**src/rtl/sdc_block_sequencer.sv**
```systemverilog
// rtl/sdc_block_sequencer.sv - SD-card write data path bit/phase sequencer
module sdc_block_sequencer #(
    parameter int BLOCK_BYTES  = 512,
    parameter int BUS_WIDTH    = 1,
    parameter int CRC_BITS     = 16,
    parameter int BLK_W        = 8,
    parameter int BUSY_TIMEOUT = 65535
) (
    input  logic             clk,
    input  logic             resetCounter,
    input  logic             start,
    input  logic [BLK_W-1:0] num_blocks,
    input  logic             byte_enable,
    input  logic             card_busy,
    input  logic             abort,
    output logic             start_bit,
    output logic             shift,
    output logic             load,
    output logic             byte_done,
    output logic             block_done,
    output logic             crc_shift,
    output logic             crc_clear,
    output logic             end_bit,
    output logic             busy_wait,
    output logic             done,
    output logic             timeout,
    output logic             aborted,
    output logic [BLK_W-1:0] blocks_left
);

    localparam int DCYC   = BLOCK_BYTES * 8 / BUS_WIDTH;
    localparam int DCNT_W = $clog2(DCYC) + 1;
    localparam int BPC    = 8 / BUS_WIDTH;
    localparam int BPC_W  = $clog2(BPC);
    localparam int CCNT_W = $clog2(CRC_BITS + 1);
    localparam int BCNT_W = $clog2(BUSY_TIMEOUT + 1);

    typedef enum logic [2:0] {
        S_IDLE,
        S_START,
        S_DATA,
        S_CRC,
        S_STOP,
        S_BUSY
    } state_t;

    state_t              state_q, state_d;
    logic [DCNT_W-1:0]   data_cnt_q, data_cnt_d;
    logic [CCNT_W-1:0]   crc_cnt_q, crc_cnt_d;
    logic [BCNT_W-1:0]   busy_cnt_q, busy_cnt_d;
    logic [BLK_W-1:0]    blocks_left_q, blocks_left_d;
    logic [BPC_W-1:0]    in_byte;

    // Position within the current byte; BPC is a power of two so low bits suffice.
    assign in_byte     = data_cnt_q[BPC_W-1:0];
    assign blocks_left = blocks_left_q;

    // State and counter registers.
    always_ff @(posedge clk) begin
        if (resetCounter) begin
            state_q       <= S_IDLE;
            data_cnt_q    <= '0;
            crc_cnt_q     <= '0;
            busy_cnt_q    <= '0;
            blocks_left_q <= '0;
        end else begin
            state_q       <= state_d;
            data_cnt_q    <= data_cnt_d;
            crc_cnt_q     <= crc_cnt_d;
            busy_cnt_q    <= busy_cnt_d;
            blocks_left_q <= blocks_left_d;
        end
    end

    // Next-state, counter and strobe decode; abort overrides every phase transition.
    always_comb begin
        state_d       = state_q;
        data_cnt_d    = data_cnt_q;
        crc_cnt_d     = crc_cnt_q;
        busy_cnt_d    = busy_cnt_q;
        blocks_left_d = blocks_left_q;
        start_bit     = 1'b0;
        shift         = 1'b0;
        load          = 1'b0;
        byte_done     = 1'b0;
        block_done    = 1'b0;
        crc_shift     = 1'b0;
        crc_clear     = 1'b0;
        end_bit       = 1'b0;
        busy_wait     = 1'b0;
        done          = 1'b0;
        timeout       = 1'b0;
        aborted       = 1'b0;

        case (state_q)
            S_IDLE: begin
                if (start) begin
                    state_d       = S_START;
                    blocks_left_d = (num_blocks == '0) ? BLK_W'(1) : num_blocks;
                end
            end
            S_START: begin
                start_bit = 1'b1;
                crc_clear = 1'b1;
                state_d   = S_DATA;
            end
            S_DATA: begin
                if (byte_enable) begin
                    shift     = 1'b1;
                    load      = (in_byte == '0);
                    byte_done = (in_byte == BPC_W'(BPC - 1));
                    if (data_cnt_q == DCNT_W'(DCYC - 1)) begin
                        block_done = 1'b1;
                        state_d    = S_CRC;
                    end else begin
                        data_cnt_d = data_cnt_q + DCNT_W'(1);
                    end
                end
            end
            S_CRC: begin
                crc_shift = 1'b1;
                if (crc_cnt_q == CCNT_W'(CRC_BITS - 1)) begin
                    state_d = S_STOP;
                end else begin
                    crc_cnt_d = crc_cnt_q + CCNT_W'(1);
                end
            end
            S_STOP: begin
                end_bit = 1'b1;
                state_d = S_BUSY;
            end
            S_BUSY: begin
                busy_wait = 1'b1;
                // The first two cycles are the Nwr gap where DAT0 is not yet meaningful.
                if (busy_cnt_q >= BCNT_W'(2) && !card_busy) begin
                    if (blocks_left_q <= BLK_W'(1)) begin
                        blocks_left_d = '0;
                        done          = 1'b1;
                        state_d       = S_IDLE;
                    end else begin
                        blocks_left_d = blocks_left_q - BLK_W'(1);
                        state_d       = S_START;
                    end
                end else if (busy_cnt_q == BCNT_W'(BUSY_TIMEOUT - 1)) begin
                    timeout       = 1'b1;
                    blocks_left_d = '0;
                    state_d       = S_IDLE;
                end else begin
                    busy_cnt_d = busy_cnt_q + BCNT_W'(1);
                end
            end
            default: begin
                state_d = S_IDLE;
            end
        endcase

        if (abort && state_q != S_IDLE) begin
            state_d       = S_IDLE;
            aborted       = 1'b1;
            done          = 1'b0;
            timeout       = 1'b0;
            blocks_left_d = '0;
        end

        // Every counter restarts from zero whenever the phase changes.
        if (state_d != state_q) begin
            data_cnt_d = '0;
            crc_cnt_d  = '0;
            busy_cnt_d = '0;
        end

        // A reset cycle must not be reported as a completed, timed-out or aborted run.
        if (resetCounter) begin
            done    = 1'b0;
            timeout = 1'b0;
            aborted = 1'b0;
        end
    end

endmodule
```
**config.mk**
```make
export PLATFORM = asap7
export DESIGN_NAME = sdc_block_sequencer
export DESIGN_NICKNAME = d
export VERILOG_FILES = /design/src/rtl/sdc_block_sequencer.sv
export SDC_FILE = /design/constraint.sdc
export NUM_CORES = 1
export LEC_CHECK = 0
export BUFFER_PORTS_ARGS = -buffer_cell BUFx2_ASAP7_75t_R
export CORE_UTILIZATION = 55
export CORNER = TC
export CTS_CLUSTER_SIZE = 8
export DETAILED_ROUTE_END_ITERATION = 8
export GPL_TIMING_DRIVEN = 0
export PLACE_DENSITY_LB_ADDON = 0.12
export SYNTH_ARGS = -nofsm -noshare
export SYNTH_HDL_FRONTEND = slang
export SYNTH_SLANG_ARGS = --single-unit
export TNS_END_PERCENT = 1
```
**constraint.sdc**
```tcl
# times in ps, capacitances in fF
create_clock -name clk -period 550 [get_ports clk]
set_input_delay 110 -clock clk [delete_from_list [all_inputs] [get_ports clk]]
set_output_delay 110 -clock clk [all_outputs]
set_load 10 [all_outputs]
```
Word-level counts from Yosys, hierarchy flattened
Cells that the tools add are included.
W data, S select, Z words.
{"block": "totals", "reg_bits": 45, "out_inout_bits": 20, "elab_cells": 81}
{"block": "op_classes", "add_sub_neg": 4, "magnitude_cmp": 2, "n_eq_ne": 12, "n_mux": 40, "bitwise": 4, "n_reduce_logical": 14}
{"cell": "$mux W8", "count": 5}
{"cell": "$mux W1", "count": 26}
{"cell": "$mux W3", "count": 7}
{"cell": "$pmux W3 S6", "count": 1}
{"cell": "$add A16 B1 Y16 const B", "count": 1}
{"cell": "$eq A16 B16 Y1 const B", "count": 1}
{"cell": "$ge A16 B2 Y1 const B", "count": 1}
{"cell": "$pmux W8 S2", "count": 1}
{"cell": "$add A13 B1 Y13 const B", "count": 1}
{"cell": "$eq A13 B12 Y1 const B", "count": 1}
{"cell": "$eq A3 B3 Y1 const B", "count": 3}
{"cell": "$reduce_and A3 Y1", "count": 3}
{"cell": "$le A8 B1 Y1 const B", "count": 1}
{"cell": "$logic_not A8 Y1", "count": 1}
{"cell": "$sub A8 B1 Y8 const B", "count": 1}
{"cell": "$eq A3 B2 Y1 const B", "count": 2}
{"cell": "$logic_not A3 Y1", "count": 2}
{"cell": "$add A5 B1 Y5 const B", "count": 1}
{"cell": "$eq A5 B4 Y1 const B", "count": 1}
{"cell": "$not A1 Y1", "count": 4}
{"cell": "$reduce_or A2 Y1", "count": 2}
{"cell": "$eq A3 B1 Y1 const B", "count": 1}
{"cell": "$ne A3 B3 Y1", "count": 1}
{"cell": "$ne A3 B3 Y1 const B", "count": 1}
{"cell": "6 further kinds", "count": 7}

Longest topological paths before layout
Gate-level depths: netlist of the first run.
{"block": "depth", "word_depth": 7, "mapped_depth": 10}

Worst setup path before layout of the first run
Ideal clock, no wire load.
{"block": "synth_timing", "path_type": "register to output", "start": "register state_q[1]", "end": "output done", "arrival_ps": 295.3, "t_required_ps": 440.0, "path_slack_ps": 144.7, "stages_incl_launch_ff": 5, "path_buffers": 0, "path_cell_list": "DFFHQNx1 -> INVx1 -> OR3x1 -> INVx1 -> AND4x1"}
{"block": "synth_via", "elab_chain_cells": 4}
{"item": "start: declaration", "line": "47", "text": "state_t state_q, state_d;"}
{"item": "start signal: assignment", "line": "67", "text": "state_q <= state_d;"}
{"item": "$eq A3 B3 Y1 / $reduce_bool A3 Y1 (equally long branches)", "line": "95, 157"}
{"item": "$mux W1 / $logic_and A1 B1 Y1 (equally long branches)", "line": "95, 157"}
{"item": "$mux W1 *", "line": "157", "text": "if (abort && state_q != S_IDLE) begin"}
{"item": "$mux W1 *", "line": "173", "text": "if (resetCounter) begin"}
{"item": "end: declaration", "line": "25", "text": "output logic done,"}
Every way passes the cells marked *; elsewhere a longest branch is shown, timed or not.

Final worst setup path of the first run
Ends and elaborated chain as after synthesis.

==> qor.csv, run 1 <==
stage;metric;value;unit
die;DIE HEIGHT;10.0;um
clock_tree;TritonCTS Buffers;5;
cells_and_area;final instance area;40.3;sq um
timing;final setup fails;0;
timing;max-slew violation count;0;
clock_tree;post-CTS setup buffers;0;
pwr;cell area power density;5400;nW/um^2
status;status;finished, final reports clean;
timing;share of the cycle needed by the critical path after routing;0.803;
placed_design;routability cong.;0.563;
routing;M3 wire len;299;um
min_path;Worst Hold Class;reg2reg;
critical_path;WS Path Type;reg2out;
timing;final worst setup slack;108;ps
cells_and_area;share of cells above drive strength 1;0.366;
placed_design;I/O Buffers;33;
clock_tree;Worst-path clk slew;46;ps
placed_design;HPWL Detailed;470;um
die;Core Region;62.2;sq um
grt;largest net degree at the start of global routing;16;
routing;Post-Route WL;615;um
timing;post-route setup TNS;0;ps
critical_path;crit start category;flop;
placed_design;dpl ws;152;ps
cells_and_area;most common cell after layout, fill and taps aside;BUFx2;
critical_path;CP arrival;332;ps
grt;gr ovfl total;0;
die;IO Count;34;
critical_path;Critical Path RT;440;ps
logic_synthesis;Main synth FF type;DFFHQNx1;
clock_tree;CTS Hold Bufs;0;
timing;post-route minimum period;442;ps
logic_synthesis;library cells used by synthesis;28;
routing;M4 routed WL;39;um
pwr;maximum VDD drop;1.29;mV
clock_tree;Max H-tree Level;2;
grt;vias in the first global route;2412;
clock_tree;post_cts resized;0;
timing;clock skew;6.18;ps
timing;relative slew slack;0.796;
cells_and_area;nets;327;
cells_and_area;Ant. Diodes;0;
routing;Residual DRC;0;
routing;DRT M2 WL;258;um
die;Die X;10.0;um
routing;First DRT Iteration DRCs;44;
logic_synthesis;Mapped Cells;273;
cells_and_area;area grow syn2layout;14.4;%
pwr;Static Leak;37.9;nW
routing;vias;2555;
die;die area;99.9;sq um
critical_path;critical-path maximum fanout;7;
timing;achievable frequency;2.26;GHz
timing;RSZ-0062 raised after global routing;false;
critical_path;critical path endpoint category;primary output;
clock_tree;clock root buffer;BUFx2;
routing;DRT Pass-1 Iters;4;
clock_tree;Clock Latency Late Sink;57;ps
logic_synthesis;#FFs+latches synth;45;
cells_and_area;fill count;362;
cells_and_area;fin util;0.648;
routing;Post-DRT Antenna Nets;0;
clock_tree;CTS tree;done;
cells_and_area;multi-input logic area;20.1;sq um
grt;total track usage;0.0785;
logic_synthesis;syn nets;287;
cells_and_area;highest-count cells in the layout ignoring fill and taps;BUFx2, DFFHQNx1, OR3x1;
timing;Worst Max-Slew Pin Slew;65.1;ps
logic_synthesis;Ys Warns;1;
grt;first-pass GRT wire length;1.03;mm
cells_and_area;Seq. cell area;13.1;sq um
logic_synthesis;mean post-synth cell area;0.129;sq um
clock_tree;clock buffer depth;2;
routing;drt wl/cell;1.65;um
logic_synthesis;Seq/Total Area, Yosys;0.373;
timing;Fin. Hold Viols;0;
placed_design;placed instance area;39.3;sq um
die;Placement Rows;29;
logic_synthesis;synthesized area;35.2;sq um
clock_tree;clock sinks;45;
job;max cap viols;0;
die;initial core utilization;0.566;
routing;Vias/cell;6.87;
logic_synthesis;asr flop ratio synth;0;
## flip-flops by register name (all words and copies together), names as in the netlist
name         cells
busy_cnt_q      16
data_cnt_q      13
blocks_left      8
crc_cnt_q        5
state_q          3
## metal layers
layer,vias to the layer above,global-route usage,part of all wire
M5,0,0.0219,0.029
M6,0,0,0
M2,1359,0.179,0.42
M7,-,0,0
M4,28,0.0181,0.063
M1,1050,-,-
M3,118,0.160,0.49
## cells in the mapped netlist (2+ instances only)
cell type | n | area, sq um
AND2x2 | 17 | 1.49
AND3x1 | 21 | 1.84
AND4x1 | 9 | 0.919
AO21x1 | 7 | 0.612
AO32x1 | 4 | 0.467
AOI21x1 | 10 | 1.17
BUFx2 | 9 | 0.656
BUFx3 | 2 | 0.175
DFFHQNx1 | 45 | 13.1
INVx1 | 22 | 0.962
NAND2x1 | 12 | 1.05
NOR2x1 | 7 | 0.612
OA211x2 | 7 | 0.816
OA21x2 | 14 | 1.43
OAI21x1 | 15 | 1.75
OR2x2 | 7 | 0.612
OR3x1 | 25 | 2.19
OR4x1 | 13 | 1.33
OR5x1 | 5 | 0.583
XNOR2x2 | 2 | 0.321
XOR2x2 | 13 | 2.08
## stage by stage
stage / power, mW / hold WS, ps / cells
after floorplan: 0.148 / 57.2 / 273
after global placement: 0.157 / 59.2 / 364
after detailed placement: 0.158 / 59.0 / 364
after CTS: 0.217 / 58.6 / 372
after global routing: 0.222 / 62.6 / 372
final: 0.217 / 59.7 / 372
## layout make-up
type,instances,share of cell area
multi-input cells,193,0.498
flip-flops and latches,45,0.326
repair buffers,33,0.0598
well taps,58,0.0420
inverters,23,0.0254
plain buffers,12,0.0243
clock buffers,6,0.0199
clock inverters,2,0.00435
## path summary, 6_finish.rpt
check | from | end | slack [ps] | depth (start not counted)
setup / recovery | state_q[1] | done | 108 | 5
hold / removal | data_cnt_q[12] | data_cnt_q[12] | 60 | 2
setup reg to reg | data_cnt_q[4] | busy_cnt_q[9] | 152 | 8
hold reg to reg | data_cnt_q[12] | data_cnt_q[12] | 60 | 2
## worst max-delay path, stage by stage (launching register included)
cell and delay, ps:
DFFHQNx1 84, INVx1 39, OR3x1 53, INVx1 24, AND4x1 34, BUFx2 39
## where the power goes
group | internal, mW | total (mW) | switching [mW]
logic | 0.0183 | 0.0497 | 0.0313
registers | 0.0997 | 0.103 | 0.00346
clock network | 0.0293 | 0.0643 | 0.0350
## cell families (layout without fill, tap and decap cells)
group | count (synthesis) | count (layout) | synth area share
and+or+nand+nor | 118 | 118 | 0.310
DFF | 45 | 45 | 0.373
xor gates and xnor gates | 15 | 15 | 0.0684
buffers and inverters | 35 | 76 | 0.0568
AOI/OAI and AO/OA | 60 | 60 | 0.192
No activity file was read; power rests on OpenSTA's default activity.
==> run 2, diff against run 1 <==
- ABC_AREA: not set -> 1
- clock period: 550 -> 400 ps (I/O delays scaled with it)
==> run 2 against run 1 <==
Effect of this change:
- critical path depth up 1
- worst setup slack worse by 98 ps
- cell count up 34%
- synthesized cell count up 37%
==> qor.csv, run 2 <==
stage;metric;value;unit
min_path;Worst Hold Launch;resetCounter;
cells_and_area;highest-count cells in the layout ignoring fill and taps;NAND2x1, DFFHQNx1, BUFx2;
timing;max-slew violation count;0;
routing;Vias/cell;6.38;
critical_path;critical path endpoint category;primary output;
cells_and_area;area grow syn2layout;12.6;%
routing;M3 wire len;394;um
timing;clock skew;6.73;ps
routing;vias;3183;
timing;share of the cycle needed by the critical path after routing;0.974;
cells_and_area;fin util;0.639;
routing;drt wl/cell;1.61;um
logic_synthesis;simple-gate share of the synthesized area;0.441;
cells_and_area;max FFs per register;16;
routing;DRT M2 WL;337;um
cells_and_area;Top reg by flops;busy_cnt_q;
clock_tree;Worst-path clk slew;47;ps
logic_synthesis;Ys Warns;1;
logic_synthesis;asr flop ratio synth;0;
timing;relative slew slack;0.770;
logic_synthesis;Commonest cells post-synth;NAND2x1, DFFHQNx1, INVx1;
die;Die X;11.7;um
critical_path;RR Startpoint;state_q[1];
timing;final setup fails;0;
placed_design;dpl ws;19.7;ps
cells_and_area;most common cell after layout, fill and taps aside;NAND2x1;
pwr;Static Leak;53.0;nW
clock_tree;clock root buffer;BUFx2;
critical_path;r2r endpoint;busy_cnt_q[5];
critical_path;CP arrival;310;ps
pwr;total power after layout;0.325;mW
critical_path;WS Path Type;reg2out;
clock_tree;CTS Hold Bufs;0;
logic_synthesis;mean post-synth cell area;0.138;sq um
grt;total track usage;0.0738;
cells_and_area;multi-input logic area;34.2;sq um
routing;M4 routed WL;52;um
clock_tree;clock buffer depth;2;
die;die area;136;sq um
die;Core Region;90.8;sq um
grt;first-pass GRT wire length;1.34;mm
logic_synthesis;area share of the largest cell type after synthesis;0.255;
placed_design;dpl cells;477;
critical_path;reg2reg path depth;11;
cells_and_area;Ant. Diodes;0;
min_path;Worst Hold Class;in2reg;
placed_design;placed instance area;56.0;sq um
timing;achievable frequency;2.57;GHz
timing;Fin. Hold Viols;0;
routing;Post-Route WL;803;um
cells_and_area;share of cells above drive strength 1;0.408;
logic_synthesis;cell accounting for the most synthesized area;DFFHQNx1;
logic_synthesis;Synth area leaders;DFFHQNx1, NOR3x2, NAND2x1;
job;max cap viols;0;
timing;post-route minimum period;390;ps
logic_synthesis;xor/xnor share of the synthesized area;0.0778;
grt;largest net degree at the start of global routing;16;
critical_path;critical-path maximum fanout;4;
cells_and_area;Layout Cells excl Fill;499;
die;DIE HEIGHT;11.7;um
clock_tree;clock sinks;45;
clock_tree;Clock Latency Late Sink;58;ps
logic_synthesis;largest family of logic cells by synthesized area;simple AND/OR/NAND/NOR gates;
critical_path;Critical Path RT;320;ps
clock_tree;TritonCTS Buffers;5;
logic_synthesis;library cells used by synthesis;35;
logic_synthesis;synthesized area;51.6;sq um
placed_design;I/O Buffers;33;
logic_synthesis;post-synthesis compound-gate area fraction;0.143;
logic_synthesis;Seq/Total Area, Yosys;0.255;
placed_design;routability cong.;0.516;
logic_synthesis;count leader, synth;NAND2x1;
critical_path;max incr delay on CP;79;ps
timing;RSZ-0062 raised after global routing;true;
die;IO Count;34;
routing;DRT Pass-1 Iters;2;
grt;vias in the first global route;3058;
routing;Residual DRC;0;
cells_and_area;final instance area;58.1;sq um
die;Placement Rows;35;
logic_synthesis;Adder-Cell Fraction of Synth Area;0;
timing;final worst setup slack;10.3;ps
logic_synthesis;#FFs+latches synth;45;
pwr;maximum VDD drop;2.17;mV
status;status;finished, final reports clean;
placed_design;HPWL Detailed;616;um
pwr;cell area power density;5590;nW/um^2
routing;Post-DRT Antenna Nets;0;
logic_synthesis;Mapped Cells;374;
grt;gr ovfl total;0;
cells_and_area;fill count;501;
critical_path;most frequent cell on the critical path;NOR2x1;
min_path;hold endpoint;state_q[0];
critical_path;Slowest cell on crit path;DFFHQNx1;
routing;First DRT Iteration DRCs;58;
timing;Worst Max-Slew Pin Slew;73.7;ps
clock_tree;CTS tree;done;
critical_path;worst-path cell chain;NOR3x1 > NAND2x1 > NOR2x1 > NAND3x1 > NOR2x1 > BUFx2;
cells_and_area;Seq. cell area;13.2;sq um
critical_path;r2r setup slk;27;ps
min_path;hold path depth;2;
clock_tree;Max H-tree Level;2;
critical_path;CP top delay family;simple AND/OR/NAND/NOR gates;
critical_path;CP Buf/Inv Count;1;
cells_and_area;nets;442;
logic_synthesis;syn nets;388;
critical_path;crit start category;flop;
die;initial core utilization;0.568;
logic_synthesis;Main synth FF type;DFFHQNx1;
run 2: cell types whose count changed in the layout (fill, tap and decap cells not counted), sizes merged, moves of 17 or more:
cell	previous run	this run
NAND2	12	49
BUF	51	68
NOR2	7	33
NOR3	0	39
OR3	25	7
INV	25	46
run 2: worst max-delay path by stage:
stage	from	depth (start not counted)	to
3_5_place_dp	state_q[2]	11	busy_cnt_q[5]
4_1_cts	busy_cnt_q[15]	7	done
2_1_floorplan	state_q[2]	11	busy_cnt_q[0]
3_3_place_gp	state_q[2]	11	data_cnt_q[6]
5_1_grt	data_cnt_q[1]	6	block_done
6_report	data_cnt_q[1]	6	block_done
run 2: stage by stage:
stage / hold WS [ps] / TNS (ps)
2_1_floorplan: 71.4 / 0
3_3_place_gp: 74.9 / 0
3_5_place_dp: 75.0 / 0
4_1_cts: 27.5 / -10.7
5_1_grt: 28.6 / -4.86
6_report: 31.2 / 0
run 2: logic make-up after synthesis:
family / Yosys count
XOR/XNOR: 25
buffers and inverters: 59
AO/OA/AOI/OAI: 68
flip-flops: 45
AND/OR/NAND/NOR: 177
run 2: final cells by class:
| cell class | count | share of cell area |
|---|---|---|
| buffer | 16 | 0.0387 |
| tap | 70 | 0.0351 |
| clock inverter | 3 | 0.00452 |
| timing repair buffer | 47 | 0.0648 |
| clock buffer | 5 | 0.00628 |
| inverter | 43 | 0.0359 |
| multi-input combinational | 270 | 0.588 |
| sequential | 45 | 0.226 |
run 2: timing repair:
item	CTS	global route
pin swaps	0	1
hold endpoints to repair	0	0
setup buffers	3	11
endpoints found under the setup margin	2	4
gates resized for setup	1	5
run 2: layer usage:
metal | GRT usage | up-vias | part of all wire
M5 | 0.0190 | 0 | 0.025
M2 | 0.172 | 1737 | 0.42
M4 | 0.0174 | 23 | 0.065
M7 | 0 | - | 0
M6 | 0 | 0 | 0
M1 | - | 1304 | -
M3 | 0.150 | 119 | 0.49
run 2: worst reg2reg max path: stages, from the launching register on:
cell and delay (ps):
DFFHQNx2 76, BUFx6f 23, AND3x2 32, BUFx12f 21, INVx8 11, AOI21x1 24
NAND2x2 24, OAI21x1 16, OAI21x1 18, XOR2x2 55, BUFx12f 40, NOR3x2 20
run 2: report_power, final:
part	leakage (nW)	total [mW]	internal, mW	switching [mW]
clock	0.648	0.0646	0.0168	0.0477
sequential	9.99	0.140	0.136	0.00363
combinational	42.4	0.120	0.0395	0.0808
total	53.0	0.325	0.192	0.132
==> run 3, diff against run 2 <==
- CORE_UTILIZATION: 55 -> 40
==> run 3 against run 2 <==
Effect of this change:
- sequential cell count unchanged
- fmax grew 1.5%
- global-route usage is 1.3 points lower
- critical path type unchanged
- die area is 31% higher
- total power is 7.1% higher
- sequential share of layout area shrank 0.24 points
- cell area is 1.1% higher
- core utilization shrank 17 points
- first-iteration DRC count up 10%
- sequential power barely moved
- via count shrank 1.8%
- clock skew fell by 2.0 ps
==> qor.csv, run 3 (synthesized netlist as in run 2, its figures left out) <==
stage;metric;value;unit
routing;First DRT Iteration DRCs;64;
job;max cap viols;0;
pwr;cell area power density;5920;nW/um^2
die;Core Region;125;sq um
critical_path;CP arrival;304;ps
cells_and_area;Top reg by flops;busy_cnt_q;
critical_path;CP top delay family;buffers and inverters;
pwr;Static Leak;53.5;nW
grt;vias in the first global route;3004;
clock_tree;CTS tree;done;
timing;WHS;34.6;ps
die;Placement Rows;41;
die;initial core utilization;0.413;
cells_and_area;Ant. Diodes;0;
critical_path;crit start category;flop;
cells_and_area;most common cell after layout, fill and taps aside;NAND2x1;
timing;relative slew slack;0.767;
min_path;Worst Hold Class;in2reg;
die;die area;178;sq um
routing;Residual DRC;0;
routing;Vias/cell;6.12;
grt;total track usage;0.0611;
pwr;maximum VDD drop;2.81;mV
grt;gr ovfl total;0;
placed_design;HPWL Detailed;639;um
clock_tree;clock root buffer;BUFx4;
timing;Fin. Hold Viols;0;
timing;share of the cycle needed by the critical path after routing;0.960;
clock_tree;TritonCTS Buffers;5;
critical_path;critical path endpoint category;primary output;
status;status;finished, final reports clean;
routing;DRT Pass-1 Iters;3;
timing;post-route minimum period;384;ps
timing;max-slew violation count;0;
cells_and_area;final instance area;58.7;sq um
grt;first-pass GRT wire length;1.40;mm
timing;clock skew;4.73;ps
placed_design;I/O Buffers;33;
routing;vias;3127;
cells_and_area;max FFs per register;16;
die;Die X;13.4;um
clock_tree;Clock Latency Late Sink;60;ps
routing;Post-DRT Antenna Nets;0;
critical_path;Slowest cell on crit path;DFFHQNx2;
critical_path;Critical Path RT;320;ps
clock_tree;Max H-tree Level;2;
routing;Post-Route WL;846;um
timing;Worst Max-Slew Pin Slew;74.4;ps
cells_and_area;fill count;651;
timing;achievable frequency;2.60;GHz
critical_path;max incr delay on CP;80;ps
die;DIE HEIGHT;13.4;um
placed_design;routability cong.;0.504;
cells_and_area;area grow syn2layout;13.9;%
cells_and_area;highest-count cells in the layout ignoring fill and taps;NAND2x1, DFFHQNx1, INVx1;
clock_tree;clock sinks;45;
clock_tree;Worst-path clk slew;28;ps
grt;largest net degree at the start of global routing;14;
timing;RSZ-0062 raised after global routing;false;
clock_tree;clock buffer depth;2;
timing;final setup fails;0;
critical_path;worst-path cell chain;INVx2 > AND4x2 > BUFx3 > NAND3x1 > NOR2x1 > BUFx2;
placed_design;placed instance area;56.4;sq um
cells_and_area;nets;442;
critical_path;WS Path Type;reg2out;
critical_path;CP Buf/Inv Count;3;
cells_and_area;share of cells above drive strength 1;0.410;
critical_path;critical-path maximum fanout;10;
die;IO Count;34;
routing;drt wl/cell;1.66;um
-- run 3: changes by cell type in the layout (fill, tap and decap cells not counted), moves of 2 or more --
cell    delta
BUFx4f     +2
BUFx4      +5
BUFx2      -5
INVx3      -2
-- run 3: report_power, final --
part / switching [mW] / internal [mW]
registers: 0.00386 / 0.137
logic: 0.0805 / 0.0384
clock network: 0.0461 / 0.0423
total: 0.130 / 0.217
-- run 3: area by class of cell --
type                       instances  area, sq um  share of cell area
sequential                        45         13.2               0.224
clock buffer                       8        0.948              0.0161
timing repair buffer              47         3.70              0.0631
inverter                          43         2.10              0.0358
multi-input combinational        270         34.2               0.582
tap                               82         2.39              0.0407
buffer                            16         2.25              0.0383
-- run 3: layer usage --
metal | share of wire | GRT usage | wire length [um]
M2 | 0.44 | 0.138 | 373
M3 | 0.48 | 0.122 | 406
M4 | 0.054 | 0.0215 | 46
M5 | 0.024 | 0.0167 | 20
M6 | 0 | 0 | 0
M7 | 0 | 0 | 0
-- run 3: timing repair --
action                                 CTS  global route
setup buffers                            6             8
gates resized for setup                  2             3
setup endpoints to repair                2             4
endpoints found under the hold margin    0             0
pin swaps                                0             1
hold buffers                             0             0
-- run 3: final timing paths --
kind,end,depth (start not counted),start,slack (ps)
max,block_done,6,state_q[1],16
min reg2reg,blocks_left[7],2,blocks_left[7],77
min,state_q[0],2,resetCounter,35
max reg2reg,busy_cnt_q[8],13,state_q[0],31
-- run 3: through the flow --
step / TNS [ps] / cells / setup slack, ps / power, mW / util
after CTS: -0.853 / 503 / -0.853 / 0.351 / 0.463
after detailed placement: 0 / 489 / 18.9 / 0.266 / 0.451
after floorplan: 0 / 374 / 46.0 / 0.251 / -
after global placement: 0 / 489 / 19.9 / 0.265 / 0.451
final: 0 / 511 / 16.1 / 0.348 / 0.470
after global routing: 0 / 511 / 1.28 / 0.359 / 0.470
